<file path="src/rtl/led_ctrl_pkg.sv">
// Shared definitions for the LED controller: register offsets, display modes,
// bus handshake states and the single-step rotate helper used by the pattern engine.
package led_ctrl_pkg;

    // Register offsets within the 4-word block (bus_addr[1:0]).
    localparam logic [1:0] OfsData = 2'd0;
    localparam logic [1:0] OfsCtrl = 2'd1;
    localparam logic [1:0] OfsDiv  = 2'd2;
    localparam logic [1:0] OfsStat = 2'd3;

    // Reset value of the tick divider register.
    localparam logic [15:0] DivReset = 16'h00FF;

    // Display modes held in CTRL[1:0].
    typedef enum logic [1:0] {
        ModeStatic = 2'd0,
        ModeBlink  = 2'd1,
        ModeRotL   = 2'd2,
        ModeRotR   = 2'd3
    } led_mode_e;

    // Bus handshake: one accept cycle followed by one ack cycle.
    typedef enum logic {
        StIdle = 1'b0,
        StAck  = 1'b1
    } bus_state_e;

    // Rotate a 16-bit pattern by one position; bit 15 and bit 0 wrap into each other.
    function automatic logic [15:0] rot1(input logic [15:0] v, input logic left);
        logic [15:0] r;
        if (left) begin
            r = {v[14:0], v[15]};
        end else begin
            r = {v[0], v[15:1]};
        end
        return r;
    endfunction

endpackage

</file>
<file path="src/rtl/led_tick_gen.sv">
// Programmable tick generator for the LED controller.
// A free-running prescaler of 2^TICK_PRE cycles advances a divider counter on each wrap;
// tick pulses for one cycle on the prescaler wrap where the divider count has reached div,
// and the divider count then restarts from zero.
// Ports:
//   clk  - system clock, rising edge
//   rst  - asynchronous active-low reset
//   clr  - synchronous clear of both counters (takes priority over counting)
//   div  - divider setting; tick period = (div+1) * 2^TICK_PRE cycles
//   tick - one-cycle tick pulse
module led_tick_gen #(
    parameter int unsigned TICK_PRE = 16
) (
    input  logic        clk,
    input  logic        rst,
    input  logic        clr,
    input  logic [15:0] div,
    output logic        tick
);

    localparam logic [TICK_PRE-1:0] PreOne = TICK_PRE'(1);

    logic [TICK_PRE-1:0] pre_q, pre_d;
    logic [15:0]         div_cnt_q, div_cnt_d;
    logic                pre_wrap;

    always_comb begin
        pre_wrap  = &pre_q;
        // >= rather than == so that lowering div below the running count ticks at the
        // next prescaler wrap instead of waiting for the 16-bit counter to roll over.
        tick      = pre_wrap && (div_cnt_q >= div);
        pre_d     = pre_q + PreOne;
        div_cnt_d = div_cnt_q;
        if (pre_wrap) begin
            div_cnt_d = tick ? 16'd0 : div_cnt_q + 16'd1;
        end
        if (clr) begin
            pre_d     = '0;
            div_cnt_d = 16'd0;
        end
    end

    always_ff @(posedge clk or negedge rst) begin
        if (!rst) begin
            pre_q     <= '0;
            div_cnt_q <= 16'd0;
        end else begin
            pre_q     <= pre_d;
            div_cnt_q <= div_cnt_d;
        end
    end

endmodule

</file>
<file path="src/rtl/led_ctrl.sv">
// Memory-mapped LED peripheral. Decodes a 4-word register block on the CPU data bus,
// holds the DATA/CTRL/DIV registers and drives a registered display pattern that is
// static, blinking or rotating (marquee) at the rate of the tick generator.
// Ports:
//   clk       - system clock, rising edge
//   rst       - asynchronous active-low reset
//   bus_en    - access request
//   bus_we    - 1 = write, 0 = read (qualified by bus_en)
//   bus_addr  - word address; block decodes BASE_ADDR[15:2]
//   bus_wdata - write data
//   bus_rdata - read data, valid while bus_ack = 1 (holds otherwise)
//   bus_ack   - one-cycle completion pulse, the cycle after an accepted access
//   led_data  - registered display pattern
module led_ctrl
    import led_ctrl_pkg::*;
#(
    parameter logic [15:0] BASE_ADDR = 16'hBF20,
    parameter int unsigned TICK_PRE  = 16,
    parameter logic [15:0] RESET_PAT = 16'h0000
) (
    input  logic        clk,
    input  logic        rst,
    input  logic        bus_en,
    input  logic        bus_we,
    input  logic [15:0] bus_addr,
    input  logic [15:0] bus_wdata,
    output logic [15:0] bus_rdata,
    output logic        bus_ack,
    output logic [15:0] led_data
);

    bus_state_e  state_q, state_d;
    logic [15:0] data_q, data_d;
    led_mode_e   mode_q, mode_d;
    logic [15:0] div_q, div_d;
    logic [15:0] work_q, work_d;
    logic        phase_q, phase_d;
    logic [15:0] rdata_q, rdata_d;
    logic [15:0] led_q, led_d;

    logic        hit;
    logic        accept;
    logic        wr;
    logic        rd;
    logic [1:0]  ofs;
    logic        restart;
    logic        clr;
    logic        tick;

    led_tick_gen #(
        .TICK_PRE (TICK_PRE)
    ) u_tick_gen (
        .clk  (clk),
        .rst  (rst),
        .clr  (clr),
        .div  (div_q),
        .tick (tick)
    );

    // Decode and bus handshake.
    always_comb begin
        hit     = (bus_addr[15:2] == BASE_ADDR[15:2]);
        // No new access while the previous one is being acked, so held requests complete
        // every second cycle.
        accept  = bus_en && hit && (state_q == StIdle);
        wr      = accept && bus_we;
        rd      = accept && !bus_we;
        ofs     = bus_addr[1:0];

        state_d = state_q;
        unique case (state_q)
            StIdle: if (accept) state_d = StAck;
            StAck:  state_d = StIdle;
            default: state_d = StIdle;
        endcase
    end

    // Register writes, read capture and pattern engine.
    always_comb begin
        data_d  = data_q;
        mode_d  = mode_q;
        div_d   = div_q;
        work_d  = work_q;
        phase_d = phase_q;
        rdata_d = rdata_q;
        restart = 1'b0;
        clr     = 1'b0;

        if (wr) begin
            case (ofs)
                OfsData: begin
                    data_d  = bus_wdata;
                    restart = 1'b1;
                end
                OfsCtrl: begin
                    mode_d  = led_mode_e'(bus_wdata[1:0]);
                    restart = 1'b1;
                end
                OfsDiv: begin
                    div_d = bus_wdata;
                    clr   = 1'b1;
                end
                default: ; // STAT is read-only; the write is acked and dropped
            endcase
        end

        if (rd) begin
            case (ofs)
                OfsData: rdata_d = data_q;
                OfsCtrl: rdata_d = {14'd0, mode_q};
                OfsDiv:  rdata_d = div_q;
                default: rdata_d = led_q;
            endcase
        end

        if (restart) begin
            // Reload from the value being written so a DATA write is visible immediately.
            work_d  = data_d;
            phase_d = 1'b1;
            clr     = 1'b1;
        end else if (tick && !clr) begin
            // A tick coinciding with a counter-clearing write is dropped.
            unique case (mode_q)
                ModeStatic: ;
                ModeBlink:  phase_d = !phase_q;
                ModeRotL:   work_d  = rot1(work_q, 1'b1);
                ModeRotR:   work_d  = rot1(work_q, 1'b0);
                default:    ;
            endcase
        end

        unique case (mode_q)
            ModeStatic: led_d = data_q;
            ModeBlink:  led_d = phase_q ? data_q : 16'h0000;
            ModeRotL:   led_d = work_q;
            ModeRotR:   led_d = work_q;
            default:    led_d = data_q;
        endcase
    end

    always_ff @(posedge clk or negedge rst) begin
        if (!rst) begin
            state_q <= StIdle;
            data_q  <= RESET_PAT;
            mode_q  <= ModeStatic;
            div_q   <= DivReset;
            work_q  <= RESET_PAT;
            phase_q <= 1'b1;
            rdata_q <= 16'h0000;
            led_q   <= 16'h0000;
        end else begin
            state_q <= state_d;
            data_q  <= data_d;
            mode_q  <= mode_d;
            div_q   <= div_d;
            work_q  <= work_d;
            phase_q <= phase_d;
            rdata_q <= rdata_d;
            led_q   <= led_d;
        end
    end

    assign bus_ack   = (state_q == StAck);
    assign bus_rdata = rdata_q;
    assign led_data  = led_q;

endmodule

</file>
<file path="config.mk">
export PLATFORM = ihp-sg13g2
export DESIGN_NAME = led_ctrl
export DESIGN_NICKNAME = d
export VERILOG_FILES = /design/src/rtl/led_ctrl_pkg.sv /design/src/rtl/led_tick_gen.sv /design/src/rtl/led_ctrl.sv
export SDC_FILE = /design/constraint.sdc
export NUM_CORES = 1
export LEC_CHECK = 0
export ABC_AREA = 1
export BUFFER_PORTS_ARGS = -buffer_cell sg13g2_buf_4
export CAP_MARGIN = 10
export CORE_MARGIN = 22
export CORE_UTILIZATION = 53
export CTS_BUF_LIST = sg13g2_buf_16
export CTS_CLUSTER_SIZE = 6
export DETAILED_ROUTE_END_ITERATION = 8
export PLACE_DENSITY = 0.81
export SLEW_MARGIN = 20
export SYNTH_ARGS = -nofsm -noshare
export SYNTH_HDL_FRONTEND = slang
export SYNTH_SLANG_ARGS = --single-unit
</file>
<file path="constraint.sdc">
create_clock -name clk -period 1.7 [get_ports clk]
set_input_delay 0.34 -clock clk [delete_from_list [all_inputs] [get_ports clk]]
set_output_delay 0.34 -clock clk [all_outputs]
set_load 0.02 [all_outputs]
</file>
==> flow_metrics.env, run 1 <==
export IMPL_run_status="finished with violations"
export IMPL_violations="fanout limit, setup timing"
export IMPL_p_total_mw=9.55
export IMPL_max_cap_viol_count=0
export IMPL_slew_violations=0
export IMPL_startpoint_type="flip-flop"
export IMPL_synth_top_area_share_pct=53.4
export IMPL_drive_above_1_share_pct=22.8
export IMPL_clock_latency_ps=290
export IMPL_vias_per_cell=6.80
export IMPL_holdCritStartpoint="bus_wdata[0]"
export IMPL_area_growth_pct=45.6
export IMPL_slew_limit_headroom_pct=88.8
export IMPL_drv_fanout=1
export IMPL_final_hold_violation_count=0
export IMPL_finalClockSkew_ps=8.65
export IMPL_synth_top_cell_by_area="dfrbpq_1"
export IMPL_root_buffer="buf_16"
export IMPL_cp_data_arrival_time_ps=2220
export IMPL_path_clk_slew_ps=20
export IMPL_antenna_found_initial=0
export IMPL_drt_total_wl_um=31500
export IMPL_fin_util_pct=78.3
export IMPL_syn_area_per_cell_um2=15.2
export IMPL_holdBufCountCts=0
export IMPL_die_y_um=186
export IMPL_power_density_mw_per_mm2=616
export IMPL_hold_path_class="in -> reg"
export IMPL_grt_ovfl_total=0
export IMPL_num_rows=37
export IMPL_io_buffer_count=68
export IMPL_fin_crit_ps=2060
export IMPL_crit_path_start="u_tick_gen.pre_q[0]"
export IMPL_max_freq_mhz=485
export IMPL_wl_per_cell_um=32.0
export IMPL_antennaDiodeCount=0
export IMPL_initial_core_util_pct=53.7
export IMPL_ios=69
export IMPL_synthCells=701
export IMPL_crit_type="reg -> reg"
export IMPL_synth_seq_cells=116
export IMPL_yosys_top_cells_area="dfrbpq_1, nand2_1, o21ai_1"
export IMPL_stdcell_count=985
export IMPL_tightestPinTransition_ps=280
export IMPL_ys_seq_area_share_pct=53.4
export IMPL_ys_types=26
export IMPL_grt_pass1_wl_um=47100
export IMPL_synth_most_common_cell="nand2_1"
export IMPL_die_x_um=186
export IMPL_dpl_hpwl_um=18400
export IMPL_internal_power_mw=8.01
export IMPL_core_mm2=0.0198
export IMPL_peakVddDrop_mv=7.29
export IMPL_cts_buffers=49
export IMPL_drtIter0Drc=571
export IMPL_endpoint_kind="flip-flop"
export IMPL_r2r_start="u_tick_gen.pre_q[0]"
export IMPL_setup_violations=36
export IMPL_ys_warn_count=1
export IMPL_required_ps=1860
export IMPL_p_seq_share_pct=39.3
export IMPL_syn_nets=737
export IMPL_netSwitchingPower_mw=1.54
export IMPL_clock_sinks=116
export IMPL_cts_buffer_depth=3
export IMPL_tns_ps=-11970
export IMPL_worst_slack_ps=-363
export IMPL_synth_compound_area_share_pct=11.3
export IMPL_yosys_area_share_simple_pct=25.7
export IMPL_gp_congestion=0.465
export IMPL_die_area_mm2=0.0345
export IMPL_comb_power_share_pct=2.1
export IMPL_grt_setup_unrepaired="true"
export IMPL_synth_area_mm2=0.0106
export IMPL_yosys_area_share_xor_xnor_pct=0.546
export IMPL_firstDrtPassIters=4
export IMPL_vias=6698
export IMPL_grt_pass1_vias=6360
export IMPL_cp_max_fo=4
export IMPL_synthMuxAreaShare_pct=2.05
export IMPL_synthFlopType="dfrbpq_1"
export IMPL_grt_max_degree=17
export IMPL_hold_worst_slack_ps=232
export IMPL_dp_cells=866
export IMPL_final_antenna_net_count=0
export IMPL_grt_use_total_pct=12.3
export IMPL_htreeDepth=5
export IMPL_cts_tree="built"
export IMPL_sw_frac_of_total_pct=16.1
export IMPL_synthTopCellsByCount="nand2_1, dfrbpq_1, inv_1"
export IMPL_route_detailed_drc=0
export IMPL_synth_comb_area_leader="simple AND/OR/NAND/NOR gates"
export IMPL_p_leak_nw=449
export IMPL_fin_crit_sh_pct=121
export IMPL_p_clk_share_pct=58.6
export IMPL_tap_cells=0
export IMPL_fin_nets=1011
==> metal layers <==
| layer | wire [um] | vias to the layer above | global-route usage [%] |
|---|---|---|---|
| Metal3 | 10700 | 592 | 14.5 |
| Metal2 | 16400 | 3133 | 34.7 |
| Metal1 | - | 2963 | - |
| Metal4 | 4400 | 10 | 2.93 |
| Metal5 | 55 | - | 0 |
==> final cells by class <==
cell class / count / area, um2
sequential: 116 / 5680
multi-input combinational: 466 / 4420
fill: 627 / 4310
timing repair buffer: 256 / 2630
clock buffer: 49 / 2220
inverter: 86 / 481
clock inverter: 12 / 65.3
==> worst max-delay path: stages (launching register included) <==
cell	delay, ps
dfrbpq_2	180
nand2_2	60
nor2b_2	80
nand2_2	70
nor2b_2	90
nand2_2	70
nor2b_2	70
nand2_2	60
buf_4	80
nor2b_2	70
nand2_2	80
nor3_2	150
nand2_2	90
nor2b_2	70
nand2_2	70
nor2_2	120
nand2_2	120
buf_1	90
buf_2	80
nand3_1	50
buf_2	130
nor3_1	60
==> through the flow <==
stage          worst slack [ps]  cell area (um2)
2_1_floorplan             -91.9            10700
3_3_place_gp               -103            12500
3_5_place_dp               -184            12500
4_1_cts                    -127            15300
5_1_grt                    -467            15500
6_report                   -363            15500
==> placed cells by master, fill, tap and decap left out, drive strengths merged, types with 4 or more instances in the layout <==
cell,Yosys,final
nor3,29,29
nor2,63,63
o21ai,75,75
nor2b,19,19
nand4,21,21
a21o,11,11
a221oi,7,7
inv,86,98
a22oi,8,8
nand3,29,29
xnor2,4,4
nor4,5,5
mux2,12,12
a21oi,21,21
nand2,158,158
buf,33,305
dfrbpq,116,116
==> state kept, by name, indices dropped and copies added (netlist names) <==
signal	count
phase_q	1
mode_q	2
data_q	16
div_q	16
bus_ack	1
work_q	16
u_tick_gen.div_cnt_q	16
u_tick_gen.pre_q	16
led_data	16
bus_rdata	16
==> cells by family after synthesis <==
logic type	after synthesis
buf+inv	119
simple gates	328
compound gates	122
xor+xnor	4
flops	116
mux	12
==> final timing paths <==
path                                       endpoint  slack (ps)  cells after the start
setup reg to reg           u_tick_gen.div_cnt_q[13]        -360                     21
hold reg to reg                           work_q[4]         300                      2
hold / removal                             div_q[0]         230                      2
max in group asynchronous             bus_rdata[14]         810                      3
min in group asynchronous   u_tick_gen.div_cnt_q[3]         460                      2
setup / recovery           u_tick_gen.div_cnt_q[13]        -360                     21
==> power groups by stage <==
stage	Sequential [mW]	Clock, mW	Combinational (mW)
after CTS	3.75	5.56	0.190
after floorplan	3.77	0	0.0579
after detailed placement	3.77	0	0.180
after global placement	3.77	0	0.173
final	3.75	5.60	0.203
after global routing	3.75	5.73	0.215
==> repair_timing <==
action                                  CTS  global route
pin swaps                                15            13
resized for setup                        23            36
cloned                                    0             0
endpoints found under the setup margin   33            49
hold endpoints to repair                  0             0
setup buffers                            65            24
Power figures use the tool's default switching activity.
==> run 2: changes to the inputs <==
--- a/config.mk
+++ b/config.mk
@@ -13,8 +13,10 @@
 export CTS_BUF_LIST = sg13g2_buf_16
 export CTS_CLUSTER_SIZE = 6
 export DETAILED_ROUTE_END_ITERATION = 8
+export GPL_TIMING_DRIVEN = 0
 export PLACE_DENSITY = 0.81
 export SLEW_MARGIN = 20
 export SYNTH_ARGS = -nofsm -noshare
 export SYNTH_HDL_FRONTEND = slang
 export SYNTH_SLANG_ARGS = --single-unit
+export TNS_END_PERCENT = 30
==> flow_metrics.env, run 2 (synthesis results as in run 1) <==
export IMPL_tns_ps=-9270
export IMPL_max_cap_viol_count=0
export IMPL_vias_per_cell=6.66
export IMPL_fin_nets=953
export IMPL_peakVddDrop_mv=12.0
export IMPL_multi_input_area_mm2=0.00434
export IMPL_drt_total_wl_um=28000
export IMPL_root_buffer="buf_16"
export IMPL_run_status="finished with violations"
export IMPL_io_buffer_count=67
export IMPL_cts_tree="built"
export IMPL_slew_limit_headroom_pct=88.0
export IMPL_clock_sinks=116
export IMPL_fin_crit_sh_pct=120
export IMPL_hold_path_class="in -> reg"
export IMPL_dp_cells=817
export IMPL_htreeDepth=5
export IMPL_grt_use_total_pct=11.1
export IMPL_area_growth_pct=40.7
export IMPL_cp_data_arrival_time_ps=2200
export IMPL_final_antenna_net_count=0
export IMPL_r2r_cells=23
export IMPL_fin_crit_ps=2040
export IMPL_tap_cells=0
export IMPL_startpoint_type="flip-flop"
export IMPL_antennaDiodeCount=0
export IMPL_die_x_um=186
export IMPL_fin_util_pct=75.6
export IMPL_grt_ovfl_total=0
export IMPL_clock_latency_ps=290
export IMPL_endpoint_kind="flip-flop"
export IMPL_finalClockSkew_ps=14.0
export IMPL_layout_area_seq_mm2=0.00569
export IMPL_tightestPinTransition_ps=300
export IMPL_power_density_mw_per_mm2=634
export IMPL_slew_violations=0
export IMPL_firstDrtPassIters=5
export IMPL_die_area_mm2=0.0345
export IMPL_cts_buffer_depth=3
export IMPL_core_mm2=0.0198
export IMPL_ios=69
export IMPL_dpl_hpwl_um=19100
export IMPL_violations="fanout limit, setup timing"
export IMPL_wl_per_cell_um=30.2
export IMPL_drv_fanout=1
export IMPL_vias=6176
export IMPL_required_ps=1860
export IMPL_dp_worst_setup_slack_ps=-768
export IMPL_path_clk_slew_ps=20
export IMPL_grt_max_degree=17
export IMPL_drive_above_1_share_pct=22.2
export IMPL_final_cell_mix="nand2_1, dfrbpq_1, buf_1"
export IMPL_layout_commonest_cell="nand2_1"
export IMPL_final_hold_violation_count=0
export IMPL_p_leak_nw=466
export IMPL_antenna_found_initial=0
export IMPL_crit_type="reg -> reg"
export IMPL_drtIter0Drc=508
export IMPL_n_fill_cell=707
export IMPL_hold_path_depth=2
export IMPL_route_detailed_drc=0
export IMPL_grt_setup_unrepaired="true"
export IMPL_cp_max_fo=8
export IMPL_die_y_um=186
export IMPL_grt_pass1_vias=5906
export IMPL_grt_pass1_wl_um=42500
export IMPL_worst_slack_ps=-342
export IMPL_stdcell_count=927
export IMPL_cts_buffers=49
export IMPL_max_freq_mhz=490
export IMPL_num_rows=37
export IMPL_gp_congestion=0.472
export IMPL_initial_core_util_pct=53.7
export IMPL_holdBufCountCts=0
export IMPL_setup_violations=36
-- run 2: changes by cell type in the layout (fill, tap and decap cells not counted), moves of 2 or more --
| cell | previous run | this run |
|---|---|---|
| nand2_2 | 27 | 33 |
| nor2b_2 | 6 | 8 |
| nor3_2 | 17 | 3 |
| inv_2 | 7 | 3 |
| inv_1 | 91 | 95 |
| nor2_1 | 47 | 53 |
| nor2b_1 | 13 | 11 |
| buf_1 | 155 | 103 |
| nor2_2 | 16 | 10 |
| buf_4 | 80 | 72 |
| nand2_1 | 131 | 125 |
| nor3_1 | 12 | 26 |
-- run 2: critical path, stage by stage, from the launching register on --
cell and delay (ps):
dfrbpq_2 180, nand2_2 60, nor2b_2 70, nand2_2 80
nor2b_2 70, nand2_2 70, nor2b_2 90, nand2_2 100
nor2b_2 100, nand2_2 80, nor3_2 110, nand2_2 80
nor2b_2 70, nand2_2 60, nor2_2 80, nand2_2 90
nand2_2 60, buf_8 80, nand3_1 70, buf_4 100
buf_16 70, buf_16 70, nand2_2 30, nand2_2 40
-- run 2: final cells by class --
cell class	count	area share, %
clock inverters	12	0.436
repair buffers	168	12.8
clock buffers	49	14.8
inverters	86	3.16
plain buffers	30	1.79
flip-flops and latches	116	38.0
multi-input cells	466	29.0
-- run 2: per-layer routing --
metal	track usage, %	share of wire, %	vias to the layer above	wire [um]
Metal1	-	-	2848	-
Metal2	32.5	55	2910	15300
Metal3	13.0	34	416	9490
Metal4	1.40	11	2	3160
Metal5	0	0.011	-	3
-- run 2: repair_timing --
item | in CTS | in global routing
gates resized for setup | 43 | 28
setup endpoints to repair | 73 | 62
pin swaps | 12 | 10
setup buffers | 75 | 6
-- run 2: path summary, 6_finish.rpt --
kind,startpoint,end,slack [ps]
worst max-delay path,u_tick_gen.pre_q[0],work_q[12],-340
worst min-delay path,bus_wdata[6],div_q[6],220
worst max register to register,u_tick_gen.pre_q[0],work_q[12],-340
worst min register to register,div_q[0],div_q[0],300
max in group asynchronous,rst,led_data[8],660
min in group asynchronous,rst,u_tick_gen.div_cnt_q[15],450
-- run 2: stage by stage --
stage / hold WS, ps / total power, mW / area, um2
2_1_floorplan: 248 / 3.83 / 10700
3_3_place_gp: 254 / 3.92 / 11600
3_5_place_dp: 262 / 3.94 / 12000
4_1_cts: 201 / 9.47 / 15000
5_1_grt: 182 / 9.66 / 15000
6_report: 216 / 9.49 / 15000
-- run 2: power by group --
group	switching (mW)	total (mW)	internal, mW
Clock	1.38	5.57	4.19
Combinational	0.0973	0.179	0.0819
Sequential	0.0162	3.75	3.73
Total	1.49	9.49	8.00
==> run 3: changes to the inputs <==
==> constraint.sdc (replaced) <==
create_clock -name clk -period 1.7 [get_ports clk]
set_input_delay 0.085 -clock clk [delete_from_list [all_inputs] [get_ports clk]]
set_output_delay 0.085 -clock clk [all_outputs]
set_load 0.02 [all_outputs]
==> flow_metrics.env, run 3 (synthesis results as in run 1) <==
export IMPL_run_status="finished with violations"
export IMPL_violations="fanout limit, setup timing"
export IMPL_crit_type="reg -> reg"
export IMPL_gp_congestion=0.472
export IMPL_netSwitchingPower_mw=1.51
export IMPL_dp_worst_setup_slack_ps=-768
export IMPL_fin_nets=961
export IMPL_final_cell_mix="nand2_1, dfrbpq_1, buf_1"
export IMPL_ios=69
export IMPL_clock_sinks=116
export IMPL_drv_fanout=1
export IMPL_dpl_hpwl_um=19100
export IMPL_firstDrtPassIters=5
export IMPL_startpoint_type="flip-flop"
export IMPL_cts_tree="built"
export IMPL_cp_max_fo=6
export IMPL_grt_pass1_vias=5980
export IMPL_drt_total_wl_um=29700
export IMPL_endpoint_kind="flip-flop"
export IMPL_max_freq_mhz=487
export IMPL_setup_violations=35
export IMPL_area_growth_pct=42.0
export IMPL_power_density_mw_per_mm2=630
export IMPL_route_detailed_drc=0
export IMPL_slew_limit_headroom_pct=87.6
export IMPL_required_ps=1860
export IMPL_grt_use_total_pct=11.6
export IMPL_drtIter0Drc=604
export IMPL_num_rows=37
export IMPL_worst_slack_ps=-353
export IMPL_sw_frac_of_total_pct=15.9
export IMPL_drive_above_1_share_pct=22.2
export IMPL_cp_data_arrival_time_ps=2210
export IMPL_cts_buffers=49
export IMPL_wl_per_cell_um=31.7
export IMPL_path_clk_slew_ps=20
export IMPL_clock_latency_ps=290
export IMPL_io_buffer_count=67
export IMPL_internal_power_mw=8.01
export IMPL_final_hold_violation_count=0
export IMPL_max_cap_viol_count=0
export IMPL_tap_cells=0
export IMPL_die_area_mm2=0.0345
export IMPL_slew_violations=0
export IMPL_p_leak_nw=461
export IMPL_grt_pass1_wl_um=44400
export IMPL_cts_buffer_depth=3
export IMPL_grt_ovfl_total=0
export IMPL_hold_path_class="in -> reg"
export IMPL_vias=6347
export IMPL_dp_cells=817
export IMPL_layout_commonest_cell="nand2_1"
export IMPL_p_clk_share_pct=58.6
export IMPL_peakVddDrop_mv=5.04
export IMPL_die_x_um=186
export IMPL_fin_crit_ps=2050
export IMPL_core_mm2=0.0198
export IMPL_multi_input_area_mm2=0.00435
export IMPL_n_fill_cell=691
export IMPL_grt_max_degree=17
export IMPL_root_buffer="buf_16"
export IMPL_tightestPinTransition_ps=311
export IMPL_comb_power_share_pct=2.0
export IMPL_antennaDiodeCount=0
export IMPL_stdcell_count=935
export IMPL_p_seq_share_pct=39.3
export IMPL_antenna_found_initial=0
export IMPL_die_y_um=186
export IMPL_initial_core_util_pct=53.7
export IMPL_grt_setup_unrepaired="true"
export IMPL_finalClockSkew_ps=11.0
export IMPL_vias_per_cell=6.79
export IMPL_layout_area_seq_mm2=0.00569
export IMPL_htreeDepth=5
export IMPL_fin_crit_sh_pct=121
export IMPL_final_antenna_net_count=0
## run 3: critical path, cell delays in order (launching register included)
cell and delay [ps]:
dfrbpq_2 180, nand2_2 60, nor2b_2 70, nand2_2 70, nor2b_2 70, nand2_2 70, nor2b_2 90, nand2_2 100
nor2b_2 100, nand2_2 80, nor3_2 110, nand2_2 80, nor2b_2 70, nand2_2 60, nor2_2 90, nand2_2 90
nand2_2 70, buf_8 80, nand3_1 70, buf_4 100, buf_2 100, nand2_1 60, nand2_1 60
## run 3: power groups by stage
stage | combinational [mW] | sequential, mW | clock [mW]
3_3_place_gp | 0.151 | 3.77 | 0
2_1_floorplan | 0.0579 | 3.77 | 0
5_1_grt | 0.205 | 3.75 | 5.74
3_5_place_dp | 0.173 | 3.77 | 0
4_1_cts | 0.188 | 3.74 | 5.55
6_report | 0.194 | 3.75 | 5.58
## run 3: per-stage QoR
stage	instance area (um2)	setup TNS, ps	power [mW]	utilization [%]	hold WS (ps)
6_report	15100	-9720	9.53	76.3	16.2
3_3_place_gp	11600	-8220	3.92	58.8	248
4_1_cts	15100	-6220	9.48	76.2	12.1
2_1_floorplan	10700	-1060	3.83	-	166
5_1_grt	15100	-13330	9.70	76.3	22.8
3_5_place_dp	12000	-22470	3.94	60.6	253
## run 3: final timing paths
kind	start	to	slack, ps	depth (start not counted)
max in group asynchronous	rst	div_q[8]	900	4
worst max register to register	u_tick_gen.pre_q[0]	work_q[4]	-350	22
worst min-delay path	bus_wdata[9]	div_q[9]	20	3
worst max-delay path	u_tick_gen.pre_q[0]	work_q[4]	-350	22
worst min register to register	work_q[9]	work_q[9]	300	2
min in group asynchronous	rst	u_tick_gen.div_cnt_q[15]	210	2
## run 3: what timing repair did
| item | in CTS | in global routing |
|---|---|---|
| pin swaps | 13 | 11 |
| setup endpoints to repair | 68 | 62 |
| setup buffers | 74 | 6 |
| gates resized for setup | 41 | 34 |
| hold buffers | 8 | 0 |
| hold endpoints to repair | 8 | 0 |
## run 3: area by class of cell
class | instances | area share [%]
clock inverters | 12 | 0.432
inverters | 86 | 3.15
flip-flops and latches | 116 | 37.6
repair buffers | 175 | 13.4
clock buffers | 49 | 14.7
plain buffers | 31 | 1.87
multi-input cells | 466 | 28.8
## run 3: per-layer routing
metal   global-route usage [%]  part of all wire [%]  routed length [um]  up-vias
Metal5                       0                  0.15                  44        -
Metal1                       -                     -                   -     2877
Metal4                    1.32                    13                3990       10
Metal2                    34.6                    53               15900     2943
Metal3                    13.5                    33                9770      517
